<file path="config.mk">
export PLATFORM = ihp-sg13g2
export DESIGN_NAME = rx_buffer_ctrl
export DESIGN_NICKNAME = d
export VERILOG_FILES = /design/src/rtl/rx_buffer_ctrl.sv
export SDC_FILE = /design/constraint.sdc
export NUM_CORES = 1
export LEC_CHECK = 0
export BUFFER_PORTS_ARGS = -buffer_cell sg13g2_buf_2
export CAP_MARGIN = 40
export CORE_ASPECT_RATIO = 0.75
export CORE_UTILIZATION = 40
export CTS_BUF_LIST = sg13g2_buf_16
export DETAILED_ROUTE_END_ITERATION = 7
export PLACE_DENSITY_LB_ADDON = 0.1
export SETUP_SLACK_MARGIN = 0.05
export SLEW_MARGIN = 20
export SYNTH_ARGS = -nofsm -noshare
export SYNTH_HDL_FRONTEND = slang
export SYNTH_SLANG_ARGS = --single-unit
</file>
<file path="constraint.sdc">
create_clock -name clk -period 2.57 [get_ports clk]
set_clock_uncertainty 0.15 [all_clocks]
set_input_delay 0.3855 -clock clk [delete_from_list [all_inputs] [get_ports clk]]
set_output_delay 0.3855 -clock clk [all_outputs]
set_load 0.005 [all_outputs]
</file>
<file path="src/rtl/rx_buffer_ctrl.sv">
`default_nettype none
// ============================================================================
//  Module   : rx_buffer_ctrl
//  Purpose  : Receive-side frame buffer. Captures each completed frame
//             {Rx_err, parity_error, rx_data} on the rising edge of Rx_done,
//             queues it in a small FIFO and hands it to the consumer over a
//             valid/ready handshake. Tracks a sticky overrun flag and a
//             saturating error-frame counter.
//  Options  : RX_TIMEOUT_EN - when defined, an idle counter of Bclkx16_
//             ticks raises `timeout` while frames sit unconsumed.
//  Revision : 1.0 - initial release
// ============================================================================
module rx_buffer_ctrl #(
  parameter int DEPTH         = 4,
  parameter int TIMEOUT_TICKS = 640,
  parameter int CNT_W         = 8
) (
  input  logic                     clk,
  input  logic                     rst,
  input  logic                     Bclkx16_,
  input  logic                     Rx_done,
  input  logic [7:0]               rx_data,
  input  logic                     parity_error,
  input  logic                     Rx_err,
  output logic                     out_valid,
  input  logic                     out_ready,
  output logic [7:0]               out_data,
  output logic [1:0]               out_status,
  output logic [$clog2(DEPTH):0]   fifo_count,
  output logic                     overrun,
  output logic [CNT_W-1:0]         err_cnt,
  input  logic                     clr_err,
  output logic                     timeout
);

  localparam int               c_AW      = $clog2(DEPTH);
  localparam int               c_CW      = c_AW + 1;
  localparam logic [c_CW-1:0]  c_FULL    = c_CW'(DEPTH);
  localparam logic [CNT_W-1:0] c_ERR_MAX = '1;

  logic              r_rx_done_q;
  logic [9:0]        r_mem [DEPTH];
  logic [c_AW-1:0]   r_wr_ptr;
  logic [c_AW-1:0]   r_rd_ptr;
  logic [c_CW-1:0]   r_count;
  logic [9:0]        r_last;
  logic              r_overrun;
  logic [CNT_W-1:0]  r_err_cnt;

  logic              w_push;
  logic              w_pop;
  logic              w_full;
  logic              w_accept;
  logic              w_has_err;
  logic [9:0]        w_head;

  // One push per Rx_done high period; a level already high after reset counts
  // as a fresh edge because the delayed copy reloads to 0.
  assign w_push    = Rx_done & ~r_rx_done_q;
  assign out_valid = (r_count != '0);
  assign w_pop     = out_valid & out_ready;
  assign w_full    = (r_count == c_FULL);
  // When full, the slot freed by a same-cycle pop takes the new frame.
  assign w_accept  = w_push & (~w_full | w_pop);
  assign w_has_err = parity_error | Rx_err;

  // Head entry while occupied, otherwise the last entry handed out (0 after reset).
  assign w_head     = out_valid ? r_mem[r_rd_ptr] : r_last;
  assign out_data   = w_head[7:0];
  assign out_status = w_head[9:8];
  assign fifo_count = r_count;
  assign overrun    = r_overrun;
  assign err_cnt    = r_err_cnt;

  // Frame-done edge detector register.
  always_ff @(posedge clk) begin
    if (rst) r_rx_done_q <= 1'b0;
    else     r_rx_done_q <= Rx_done;
  end

  // Storage array; contents are only meaningful where pointers say so.
  always_ff @(posedge clk) begin
    if (!rst && w_accept) r_mem[r_wr_ptr] <= {Rx_err, parity_error, rx_data};
  end

  // Pointers, occupancy and the held copy of the last popped entry.
  always_ff @(posedge clk) begin
    if (rst) begin
      r_wr_ptr <= '0;
      r_rd_ptr <= '0;
      r_count  <= '0;
      r_last   <= '0;
    end else begin
      if (w_accept) r_wr_ptr <= r_wr_ptr + c_AW'(1);
      if (w_pop) begin
        r_rd_ptr <= r_rd_ptr + c_AW'(1);
        r_last   <= r_mem[r_rd_ptr];
      end
      case ({w_accept, w_pop})
        2'b10:   r_count <= r_count + c_CW'(1);
        2'b01:   r_count <= r_count - c_CW'(1);
        default: r_count <= r_count;
      endcase
    end
  end

  // Sticky overrun and saturating error counter; clear takes priority.
  always_ff @(posedge clk) begin
    if (rst || clr_err) begin
      r_overrun <= 1'b0;
      r_err_cnt <= '0;
    end else begin
      if (w_push && w_full && !w_pop) r_overrun <= 1'b1;
      if (w_push && w_has_err && (r_err_cnt != c_ERR_MAX))
        r_err_cnt <= r_err_cnt + CNT_W'(1);
    end
  end

`ifdef RX_TIMEOUT_EN
  localparam int              c_TW     = $clog2(TIMEOUT_TICKS + 1);
  localparam logic [c_TW-1:0] c_TMO    = c_TW'(TIMEOUT_TICKS);

  logic [c_TW-1:0] r_idle;
  logic            r_timeout;
  logic            w_idle_clr;

  assign w_idle_clr = w_push | w_pop | ~out_valid;
  assign timeout    = r_timeout;

  // Idle counter of baud ticks while frames wait; parks at the limit.
  always_ff @(posedge clk) begin
    if (rst || w_idle_clr)                 r_idle <= '0;
    else if (Bclkx16_ && (r_idle != c_TMO)) r_idle <= r_idle + c_TW'(1);
  end

  // Timeout flag follows the counter reaching its limit by one cycle.
  always_ff @(posedge clk) begin
    if (rst || w_idle_clr) r_timeout <= 1'b0;
    else                   r_timeout <= (r_idle == c_TMO);
  end
`else
  logic w_unused_tmo;

  assign w_unused_tmo = Bclkx16_ & (TIMEOUT_TICKS > 0);
  assign timeout      = 1'b0;
`endif

endmodule
`default_nettype wire
</file>
==> qor.tcl, run 1 <==
set qor(multiInputGateArea_sq_um) 2379
set qor(synth.ff_latch_count) 69
set qor(cellLeakagePower_nw) 476.8
set qor(hold_path_class) {register to register}
set qor(cts_buffers) 17
set qor(critPathCaptureType) {output port}
set qor(routed_wl_mm) 9.828
set qor(cp.required_ps) 2030
set qor(unrepaired_setup_endpoints_after_global_routing) {false}
set qor(count_of_unique_library_cells_instantiated_by_yosys) 33
set qor(post_synthesis_share_of_cell_area_spent_on_xor_and_xnor_gates_pct) 0.7255
set qor(gate_count_of_the_mapped_netlist) 270
set qor(length_of_routed_wiring_on_metal2_mm) 5.041
set qor(synthMuxAreaShare_pct) 21.77
set qor(timing.critical_path.cells) {buf_1, mux4_1, mux2_1, buf_2}
set qor(postCtsSetupRepairBufs) 0
set qor(cts-resized-gates) 0
set qor(final_hold_viols) 0
set qor(worst_ir_drop_vdd_uv) 4019
set qor(finalPower_mw) 3.386
set qor(dieArea_sq_um) 24890
set qor(cts.sinks) 69
set qor(worst_slew_pin_slew_ps) 418.9
set qor(critical_path.max_fanout) 8
set qor(status) {finished, violations left}
set qor(synth_compound_area_share_pct) 4.414
set qor(layout.area.seq_sq_um) 3380
set qor(post_synth_and_or_nand_nor_area_fraction_pct) 12.73
set qor(tap-cell-count) 0
set qor(synthesis.area_sq_um) 6002
set qor(max_cap_violations) 0
set qor(clock_latency_on_the_worst_skew_pair_ps) 210
set qor(cts_tree) {built}
set qor(vias_after_detailed_routing) 2182
set qor(areal_power_density_over_the_cells_nw_per_um2) 445.7
set qor(setup_viol) 0
set qor(critical_path_data_arrival_time_ps) 1420
set qor(drc) 0
set qor(synth_area_per_cell_sq_um) 22.23
set qor(design.portCount) 40
set qor(grt_pass1_wl_mm) 15.43
set qor(fin_nets) 410
set qor(cts_max_path_buffers) 2
set qor(setup-tns-final_ps) 0
set qor(maxSlewViolCount) 0
set qor(port_buffers) 37
set qor(core_area_sq_um) 14400
set qor(via_per_inst) 5.414
set qor(area_delta_synth_final_pct) 26.57
set qor(cts_hold_repair.buffers) 0
set qor(clk_root_buffer_cell) {buf_16}
set qor(setup.worst_path.start_class) {register}
set qor(failing_checks) {max-fanout violations}
set qor(final_util_pct) 52.75
set qor(drtAntennaViolNets) 0
set qor(die_width_microns) 176.4
set qor(placedCellCount) 375
set qor(routed_wire_length_per_instance_microns) 24.39
set qor(busiest_layer) {Metal2}
set qor(slowest_cell_on_crit_path) {dfrbpq_1}
set qor(share_of_the_yosys_chip_area_belonging_to_registers_pct) 56.32
set qor(ys_warn_count) 1
set qor(max_slew_margin_pct) 83.29
set qor(period_share_pct) 76.02
set qor(grt_remaining_overflow) 0
set qor(vertical_die_dimension_microns) 141.1
set qor(final.min_clock_period_ps) 1954
set qor(metal4RoutedLength_microns) 35
set qor(max_clock_freq_mhz) 511.8
set qor(grt_antenna_before_repair) 0
set qor(global_route.usage.total_pct) 5.671
set qor(use_metal2_pct) 12.80
set qor(first_pass_iteration_count_of_the_detailed_router) 4
set qor(drt_iter0_drc) 107
set qor(drive_above_1_share_pct) 14.89
set qor(grt_start_max_net_pins) 17
set qor(critical-path-top-delay-family) {flip-flops}
set qor(gr-usage-metal3_pct) 10.13
set qor(number_of_buffer_and_inverter_instances_along_the_worst_setup_path) 2
set qor(dp_hpwl_mm) 7.260
set qor(finalNonFillerCells) 403
set qor(placementRows) 27
set qor(cts_max_level) 4
set qor(num_antenna_cells) 0
set qor(grtUsagemetal4_pct) 0
set qor(dominant_combinational_cell_family_by_area_after_synthesis) {multiplexers}
set qor(fill_cells) 772
set qor(first_global_vias) 2434
set qor(critPathKind) {register to output port}
set qor(start_util_pct) 41.67
set qor(cts.clk_slew.worst_paths_ps) 20
set qor(max_fanout_violation_count) 1
set qor(dr_wl_metal3_mm) 4.751
set qor(gp_routability_congestion) 0.4719
set qor(critical-path-max-stage-delay_ps) 440
sequential cells by signal, summed over array words and instances, names as in the netlist, named ones only:
register     flops
r_mem           40
r_rd_ptr         2
r_last          10
r_wr_ptr         2
r_rx_done_q      1
overrun          1
fifo_count       3
err_cnt          8
metrics by stage:
step                      hold WS, ps  cell area (sq um)  setup WS [ps]
after floorplan                 119.3               6496           1210
after global placement          127.8               6766          695.7
after detailed placement        137.1               6766          687.5
after CTS                       143.7               7597          583.5
after global routing            160.9               7597          501.1
final                           134.3               7597          616.2
path summary, 6_finish.rpt:
| kind | startpoint | endpoint | slack (ps) | depth (start not counted) |
|---|---|---|---|---|
| worst max-delay path | register | out_data[5] | 620 | 4 |
| worst min-delay path | overrun | overrun | 130 | 2 |
| worst max register to register | fifo_count[0] | r_last[3] | 960 | 6 |
| worst min register to register | overrun | overrun | 130 | 2 |
metal layers:
layer   vias up  part of all wire, %
Metal5        -                    0
Metal4        0                 0.36
Metal2      958                   51
Metal3       12                   48
Metal1     1212                    -
cells in the mapped netlist:
master	number	area [sq um]
a21o_2	1	14.52
a21oi_1	20	181.4
a221oi_1	1	14.52
and2_1	3	27.22
and3_1	1	12.70
and4_1	2	29.03
buf_1	6	43.55
buf_2	4	36.29
buf_4	6	87.09
buf_8	1	23.59
dfrbpq_1	69	3380
inv_1	7	38.10
mux2_1	51	925.3
mux4_1	10	381.0
nand2_1	24	174.2
nand2b_1	4	36.29
nand3_1	9	81.65
nand3b_1	1	12.70
nand4_1	3	32.66
nor2_1	15	108.9
nor2b_1	5	45.36
nor3_1	6	54.43
nor3_2	1	16.33
nor4_1	2	21.77
nor4_2	3	65.32
o21ai_1	6	54.43
or2_1	2	18.14
or3_1	1	12.70
or4_1	1	14.52
tiehi	1	7.258
tielo	1	7.258
xnor2_1	2	29.03
xor2_1	1	14.52
cell usage in the layout (no fill, tap or decap), types with 2 or more instances in the layout:
cell type / netlist / layout
buf_1: 6 / 16
nor2_1: 15 / 15
buf_2: 4 / 38
nand3_1: 9 / 9
o21ai_1: 6 / 6
a21oi_1: 20 / 20
or2_1: 2 / 2
and4_1: 2 / 2
nor4_2: 3 / 3
xnor2_1: 2 / 2
nor3_1: 6 / 6
nand2b_1: 4 / 4
inv_1: 7 / 18
dfrbpq_1: 69 / 69
tiehi: 1 / 69
nor2b_1: 5 / 5
nand2_1: 24 / 24
mux2_1: 51 / 51
nand4_1: 3 / 3
nor4_1: 2 / 2
and2_1: 3 / 3
mux4_1: 10 / 10
buf_16: 0 / 17
where the power goes:
group	internal [mW]	switching, mW
clock network	0.965	0.382
logic	0.172	0.109
registers	1.69	0.0650
layout make-up:
| type | instances | share of cell area (%) |
|---|---|---|
| multi-input combinational | 175 | 31.31 |
| timing repair buffer | 54 | 6.066 |
| tie | 70 | 6.687 |
| clock buffer | 17 | 10.15 |
| sequential | 69 | 44.49 |
| inverter | 7 | 0.5016 |
| clock inverter | 11 | 0.7882 |
cell families (layout without fill, tap and decap cells):
| family | after synthesis | count (layout) |
|---|---|---|
| xor+xnor | 3 | 3 |
| simple gates | 83 | 83 |
| compound gates | 28 | 28 |
| mux | 61 | 61 |
| flops | 69 | 69 |
| buf+inv | 24 | 89 |
| other cells | 2 | 70 |
worst min-delay path, stage by stage (launching register included):
cell and delay, ps:
dfrbpq_1 170, a21oi_1 50, nor2_1 30
No activity file was read; power rests on OpenSTA's default activity.
==> run 2, diff against run 1 <==
- clock period: 2.57 -> 1.71 ns (I/O delays scaled with it)
==> run 2 against run 1 <==
Against the previous run:
- sequential share of layout area shrank 0.36 points
- clock-buffer cell count is the same
- largest cell class unchanged
- final cell count grew 1.5%
- register-to-register slack lost 640 ps
- critical path depth is the same
- the flow still finishes with violations (max-fanout violations)
- first-iteration DRC count shrank 33%
- combinational power grew 53%
- critical endpoint is now out_data[1]
==> qor.tcl, run 2 (synthesis results as in run 1) <==
set qor(dp_hpwl_mm) 7.429
set qor(critical_path_data_arrival_time_ps) 1160
set qor(cts_buffers) 17
set qor(critPathKind) {register to output port}
set qor(vertical_die_dimension_microns) 141.1
set qor(areal_power_density_over_the_cells_nw_per_um2) 664.5
set qor(grt_start_max_net_pins) 17
set qor(cts-resized-gates) 0
set qor(cts.clk_slew.worst_paths_ps) 20
set qor(holdCritStartpoint) {Rx_done}
set qor(drt_iter0_drc) 72
set qor(grt_antenna_before_repair) 0
set qor(port_buffers) 37
set qor(drtAntennaViolNets) 0
set qor(unrepaired_setup_endpoints_after_global_routing) {false}
set qor(placementRows) 27
set qor(holdPathStages) 2
set qor(global_route.usage.total_pct) 5.711
set qor(number_of_flip_flops_under_the_largest_register_name) 40
set qor(cts_max_level) 4
set qor(num_antenna_cells) 0
set qor(clk_root_buffer_cell) {buf_16}
set qor(max_clock_freq_mhz) 640.1
set qor(routed_wl_mm) 9.892
set qor(final.min_clock_period_ps) 1562
set qor(drive_above_1_share_pct) 15.16
set qor(mostFrequentLayoutCells) {69 x dfrbpq_1, 69 x tiehi, 51 x mux2_1, 39 x buf_2, 24 x nand2_1}
set qor(drc) 0
set qor(failing_checks) {max-fanout violations}
set qor(grt_remaining_overflow) 0
set qor(worst_slew_pin_slew_ps) 235.8
set qor(fin_nets) 416
set qor(first_global_vias) 2428
set qor(design.portCount) 40
set qor(grt_pass1_wl_mm) 15.54
set qor(cts.sinks) 69
set qor(whs_endpoint) {r_rx_done_q}
set qor(worst_ir_drop_vdd_uv) 7463
set qor(max_cap_violations) 0
set qor(area_delta_synth_final_pct) 27.60
set qor(vias_after_detailed_routing) 2194
set qor(first_pass_iteration_count_of_the_detailed_router) 4
set qor(max_slew_margin_pct) 90.60
set qor(cts_hold_repair.buffers) 0
set qor(maxSlewViolCount) 0
set qor(cts_max_path_buffers) 2
set qor(holdWs_ps) 61.99
set qor(finalWorstSetupSlack_ps) 147.7
set qor(final_hold_viols) 0
set qor(die_width_microns) 176.4
set qor(max_fanout_violation_count) 1
set qor(critPathCaptureType) {output port}
set qor(critical_path.reg2reg.endpoint) {r_last[3]}
set qor(critical_path.max_fanout) 4
set qor(start_util_pct) 41.67
set qor(postCtsSetupRepairBufs) 0
set qor(reg2reg_setup_slack_ps) 320
set qor(gp_routability_congestion) 0.4619
set qor(setup-tns-final_ps) 0
set qor(largest_register) {r_mem}
set qor(hold_path_class) {primary input to register}
set qor(crit-reg2reg-launch) {fifo_count[0]}
set qor(period_share_pct) 91.36
set qor(place_worst_setup_slack_ps) 249.8
set qor(cp.required_ps) 1300
set qor(routed_wire_length_per_instance_microns) 24.19
set qor(tap-cell-count) 0
set qor(setup_viol) 0
set qor(core_area_sq_um) 14400
set qor(via_per_inst) 5.364
set qor(dieArea_sq_um) 24890
set qor(cts_tree) {built}
set qor(reg2reg_depth) 6
set qor(clock_latency_on_the_worst_skew_pair_ps) 210
set qor(setup.worst_path.start_class) {register}
set qor(final_util_pct) 53.17
set qor(status) {finished, violations left}
set qor(cellLeakagePower_nw) 469.7
[run 2: per-stage QoR]
stage                     power (mW)  area [sq um]  instances
after floorplan                2.948          6496        338
after global placement         3.079          6828        381
after detailed placement       3.086          6828        381
after CTS                      5.124          7659        409
after global routing           5.254          7659        409
final                          5.089          7659        409
[run 2: area by class of cell]
cell class	count	area [sq um]
clock buffers	17	771.1
flip-flops and latches	69	3380
tie cells	70	508.0
multi-input cells	175	2379
inverters	7	38.10
fillers	790	6744
repair buffers	60	522.5
clock inverters	11	59.88
[run 2: metal layers]
| layer | routed length [microns] | global-route usage, % |
|---|---|---|
| Metal5 | 0 | 0 |
| Metal4 | 49 | 0 |
| Metal3 | 4804 | 9.878 |
| Metal2 | 5038 | 13.32 |
[run 2: worst max-delay path: stages, from the launching register on]
cell	delay, ps
dfrbpq_1	180
buf_1	210
mux4_1	310
mux2_1	150
buf_2	90
[run 2: how the worst max path moves through the flow]
stage,to,startpoint,slack [ps],cells after the start
floorplan,r_mem[0][0],Rx_done,480,6
global placement,r_mem[0][3],out_ready,250,6
detailed placement,r_mem[3][0],Rx_done,250,6
CTS,out_data[1],register,130,4
global route,out_data[1],register,80,4
finish,out_data[1],register,150,4
[run 2: report_power, final]
group / total (mW) / internal (mW) / switching (mW)
combinational: 0.430 / 0.261 / 0.170
sequential: 2.63 / 2.54 / 0.0912
clock: 2.02 / 1.45 / 0.573
total: 5.09 / 4.25 / 0.834
==> run 3, diff against run 2 <==
- clock period: 1.71 -> 1.5 ns (I/O delays scaled with it)
==> run 3 against run 2 <==
Against the previous run:
- the run still ends with max-fanout violations unresolved
- first-iteration DRC count increased by 29%
- final cell count increased by 1.7%
- clock power increased by 14%
- total power increased by 15%
- flip-flop and latch count unchanged
- sequential share of layout area decreased by 0.55 points
- worst setup slack got worse by 42 ps
- non-clock buffer count increased by 7
- via count increased by 3.4%
- final area increased by 1.4%
==> qor.tcl, run 3 (synthesis results as in run 1) <==
set qor(status) {finished, violations left}
set qor(failing_checks) {max-fanout violations}
set qor(grt_remaining_overflow) 0
set qor(critical_path.max_fanout) 8
set qor(areal_power_density_over_the_cells_nw_per_um2) 751.6
set qor(largest_register) {r_mem}
set qor(via_per_inst) 5.454
set qor(layout.cells.most_common) {tiehi}
set qor(design.portCount) 40
set qor(drc) 0
set qor(fill_cells) 788
set qor(metal4RoutedLength_microns) 42
set qor(hold_path_class) {primary input to register}
set qor(vias_after_detailed_routing) 2269
set qor(dieArea_sq_um) 24890
set qor(whs_endpoint) {r_rx_done_q}
set qor(cts_buffers) 17
set qor(fin_nets) 423
set qor(cts.sinks) 69
set qor(timing.critical_path.cells) {or3_1, buf_1, buf_1, mux2_1, buf_2}
set qor(vertical_die_dimension_microns) 141.1
set qor(placed_cell_area_sq_um) 6846
set qor(first_global_vias) 2496
set qor(setup.worst_path.start_class) {register}
set qor(dp_hpwl_mm) 7.296
set qor(holdCritStartpoint) {Rx_done}
set qor(cts_max_path_buffers) 2
set qor(clock_latency_on_the_worst_skew_pair_ps) 210
set qor(finalWorstSetupSlack_ps) 105.8
set qor(worst_ir_drop_vdd_uv) 23750
set qor(max_fanout_violation_count) 1
set qor(cellLeakagePower_nw) 464.2
set qor(max_slew_margin_pct) 90.94
set qor(cts_hold_repair.buffers) 0
set qor(critical_path_data_arrival_time_ps) 1020
set qor(cp.required_ps) 1120
set qor(finalPower_mw) 5.838
set qor(length_of_routed_wiring_on_metal2_mm) 5.177
set qor(mostFrequentLayoutCells) {69 x tiehi, 66 x dfrbpq_1, 51 x mux2_1, 43 x buf_2, 24 x nand2_1}
set qor(reg2reg_depth) 5
set qor(gp_routability_congestion) 0.4625
set qor(critPathCaptureType) {output port}
set qor(cts_tree) {built}
set qor(final_hold_viols) 0
set qor(max_cap_violations) 0
set qor(routed_wl_mm) 9.916
set qor(place_worst_setup_slack_ps) 87.90
set qor(drt_iter0_drc) 93
set qor(port_buffers) 37
set qor(number_of_flip_flops_under_the_largest_register_name) 40
set qor(final.min_clock_period_ps) 1394
set qor(first_pass_iteration_count_of_the_detailed_router) 4
set qor(critical_path.reg2reg.endpoint) {r_mem[1][1]}
set qor(worst_slew_pin_slew_ps) 227.2
set qor(cts_max_level) 4
set qor(reg2reg_setup_slack_ps) 190
set qor(cts.clk_slew.worst_paths_ps) 20
set qor(unrepaired_setup_endpoints_after_global_routing) {true}
set qor(placementRows) 27
set qor(crit-reg2reg-launch) {r_rx_done_q}
set qor(core_area_sq_um) 14400
set qor(grt_antenna_before_repair) 0
set qor(num_antenna_cells) 0
set qor(start_util_pct) 41.67
set qor(setup_viol) 0
set qor(period_share_pct) 92.95
set qor(slowest_cell_on_crit_path) {or3_1}
set qor(post-route-cell-area_sq_um) 7767
set qor(area_delta_synth_final_pct) 29.41
set qor(grt_pass1_wl_mm) 15.96
set qor(cpMostUsedCell) {buf_1}
set qor(die_width_microns) 176.4
set qor(global_route.usage.total_pct) 5.779
set qor(maxSlewViolCount) 0
set qor(clk_root_buffer_cell) {buf_16}
set qor(drive_above_1_share_pct) 17.07
set qor(tap-cell-count) 0
set qor(max_clock_freq_mhz) 717.2
set qor(setup-tns-final_ps) 0
set qor(critical-path-max-stage-delay_ps) 220
set qor(critPathKind) {register to output port}
set qor(grt_start_max_net_pins) 17
set qor(routed_wire_length_per_instance_microns) 23.84
set qor(dr_wl_metal3_mm) 4.697
set qor(holdPathStages) 2
set qor(drtAntennaViolNets) 0
-- run 3: changes by cell type in the layout (fill, tap and decap cells not counted), sizes merged --
cell / before / now
buf: 77 / 84
-- run 3: worst max-delay path: cells and delay by family (launching register included) --
kind | cells | cell delay, ps
mux | 1 | 140
simple gates | 1 | 220
buf+inv | 3 | 250
flops | 1 | 210
-- run 3: power breakdown --
part	internal (mW)	switching (mW)	total (mW)
Sequential	2.90	0.104	3.00
Clock	1.65	0.659	2.31
Combinational	0.316	0.204	0.520
-- run 3: layout make-up --
type,count,area (sq um),share of cell area [%]
clock buffers,17,771.1,9.928
clock inverters,11,59.88,0.7708
inverters,7,38.10,0.4905
multi-input cells,175,2379,30.62
flip-flops and latches,69,3386,43.59
tie cells,70,508.0,6.541
repair buffers,67,626.0,8.059
-- run 3: layer usage --
layer | track usage (%) | part of all wire (%) | up-vias
Metal5 | 0 | 0 | -
Metal3 | 9.864 | 47 | 12
Metal2 | 13.65 | 52 | 1024
Metal1 | - | - | 1233
Metal4 | 0 | 0.42 | 0
-- run 3: worst max-delay path by stage --
stage                    endpoint  slack (ps)     startpoint  depth (start not counted)
CTS                   out_data[2]          70  fifo_count[0]                          4
finish              out_status[0]         110  fifo_count[0]                          5
detailed placement    r_mem[1][1]          90        Rx_done                          6
global placement      r_mem[2][5]         120        Rx_done                          6
floorplan             r_mem[0][0]         300        Rx_done                          6
global route        out_status[0]          40  fifo_count[0]                          5
-- run 3: stage by stage --
step                      std cells  utilization [%]  hold slack, ps
after floorplan                 338                -           119.3
after global placement          382            47.53           128.1
after detailed placement        382            47.53           138.2
after CTS                       412            53.51           17.67
after global routing            416            53.93           14.31
final                           416            53.93           28.97
-- run 3: timing repair --
item | in CTS | in global routing
endpoints found under the setup margin | 9 | 9
gates resized for setup | 5 | 4
pin swaps | 1 | 1
setup buffers | 2 | 4
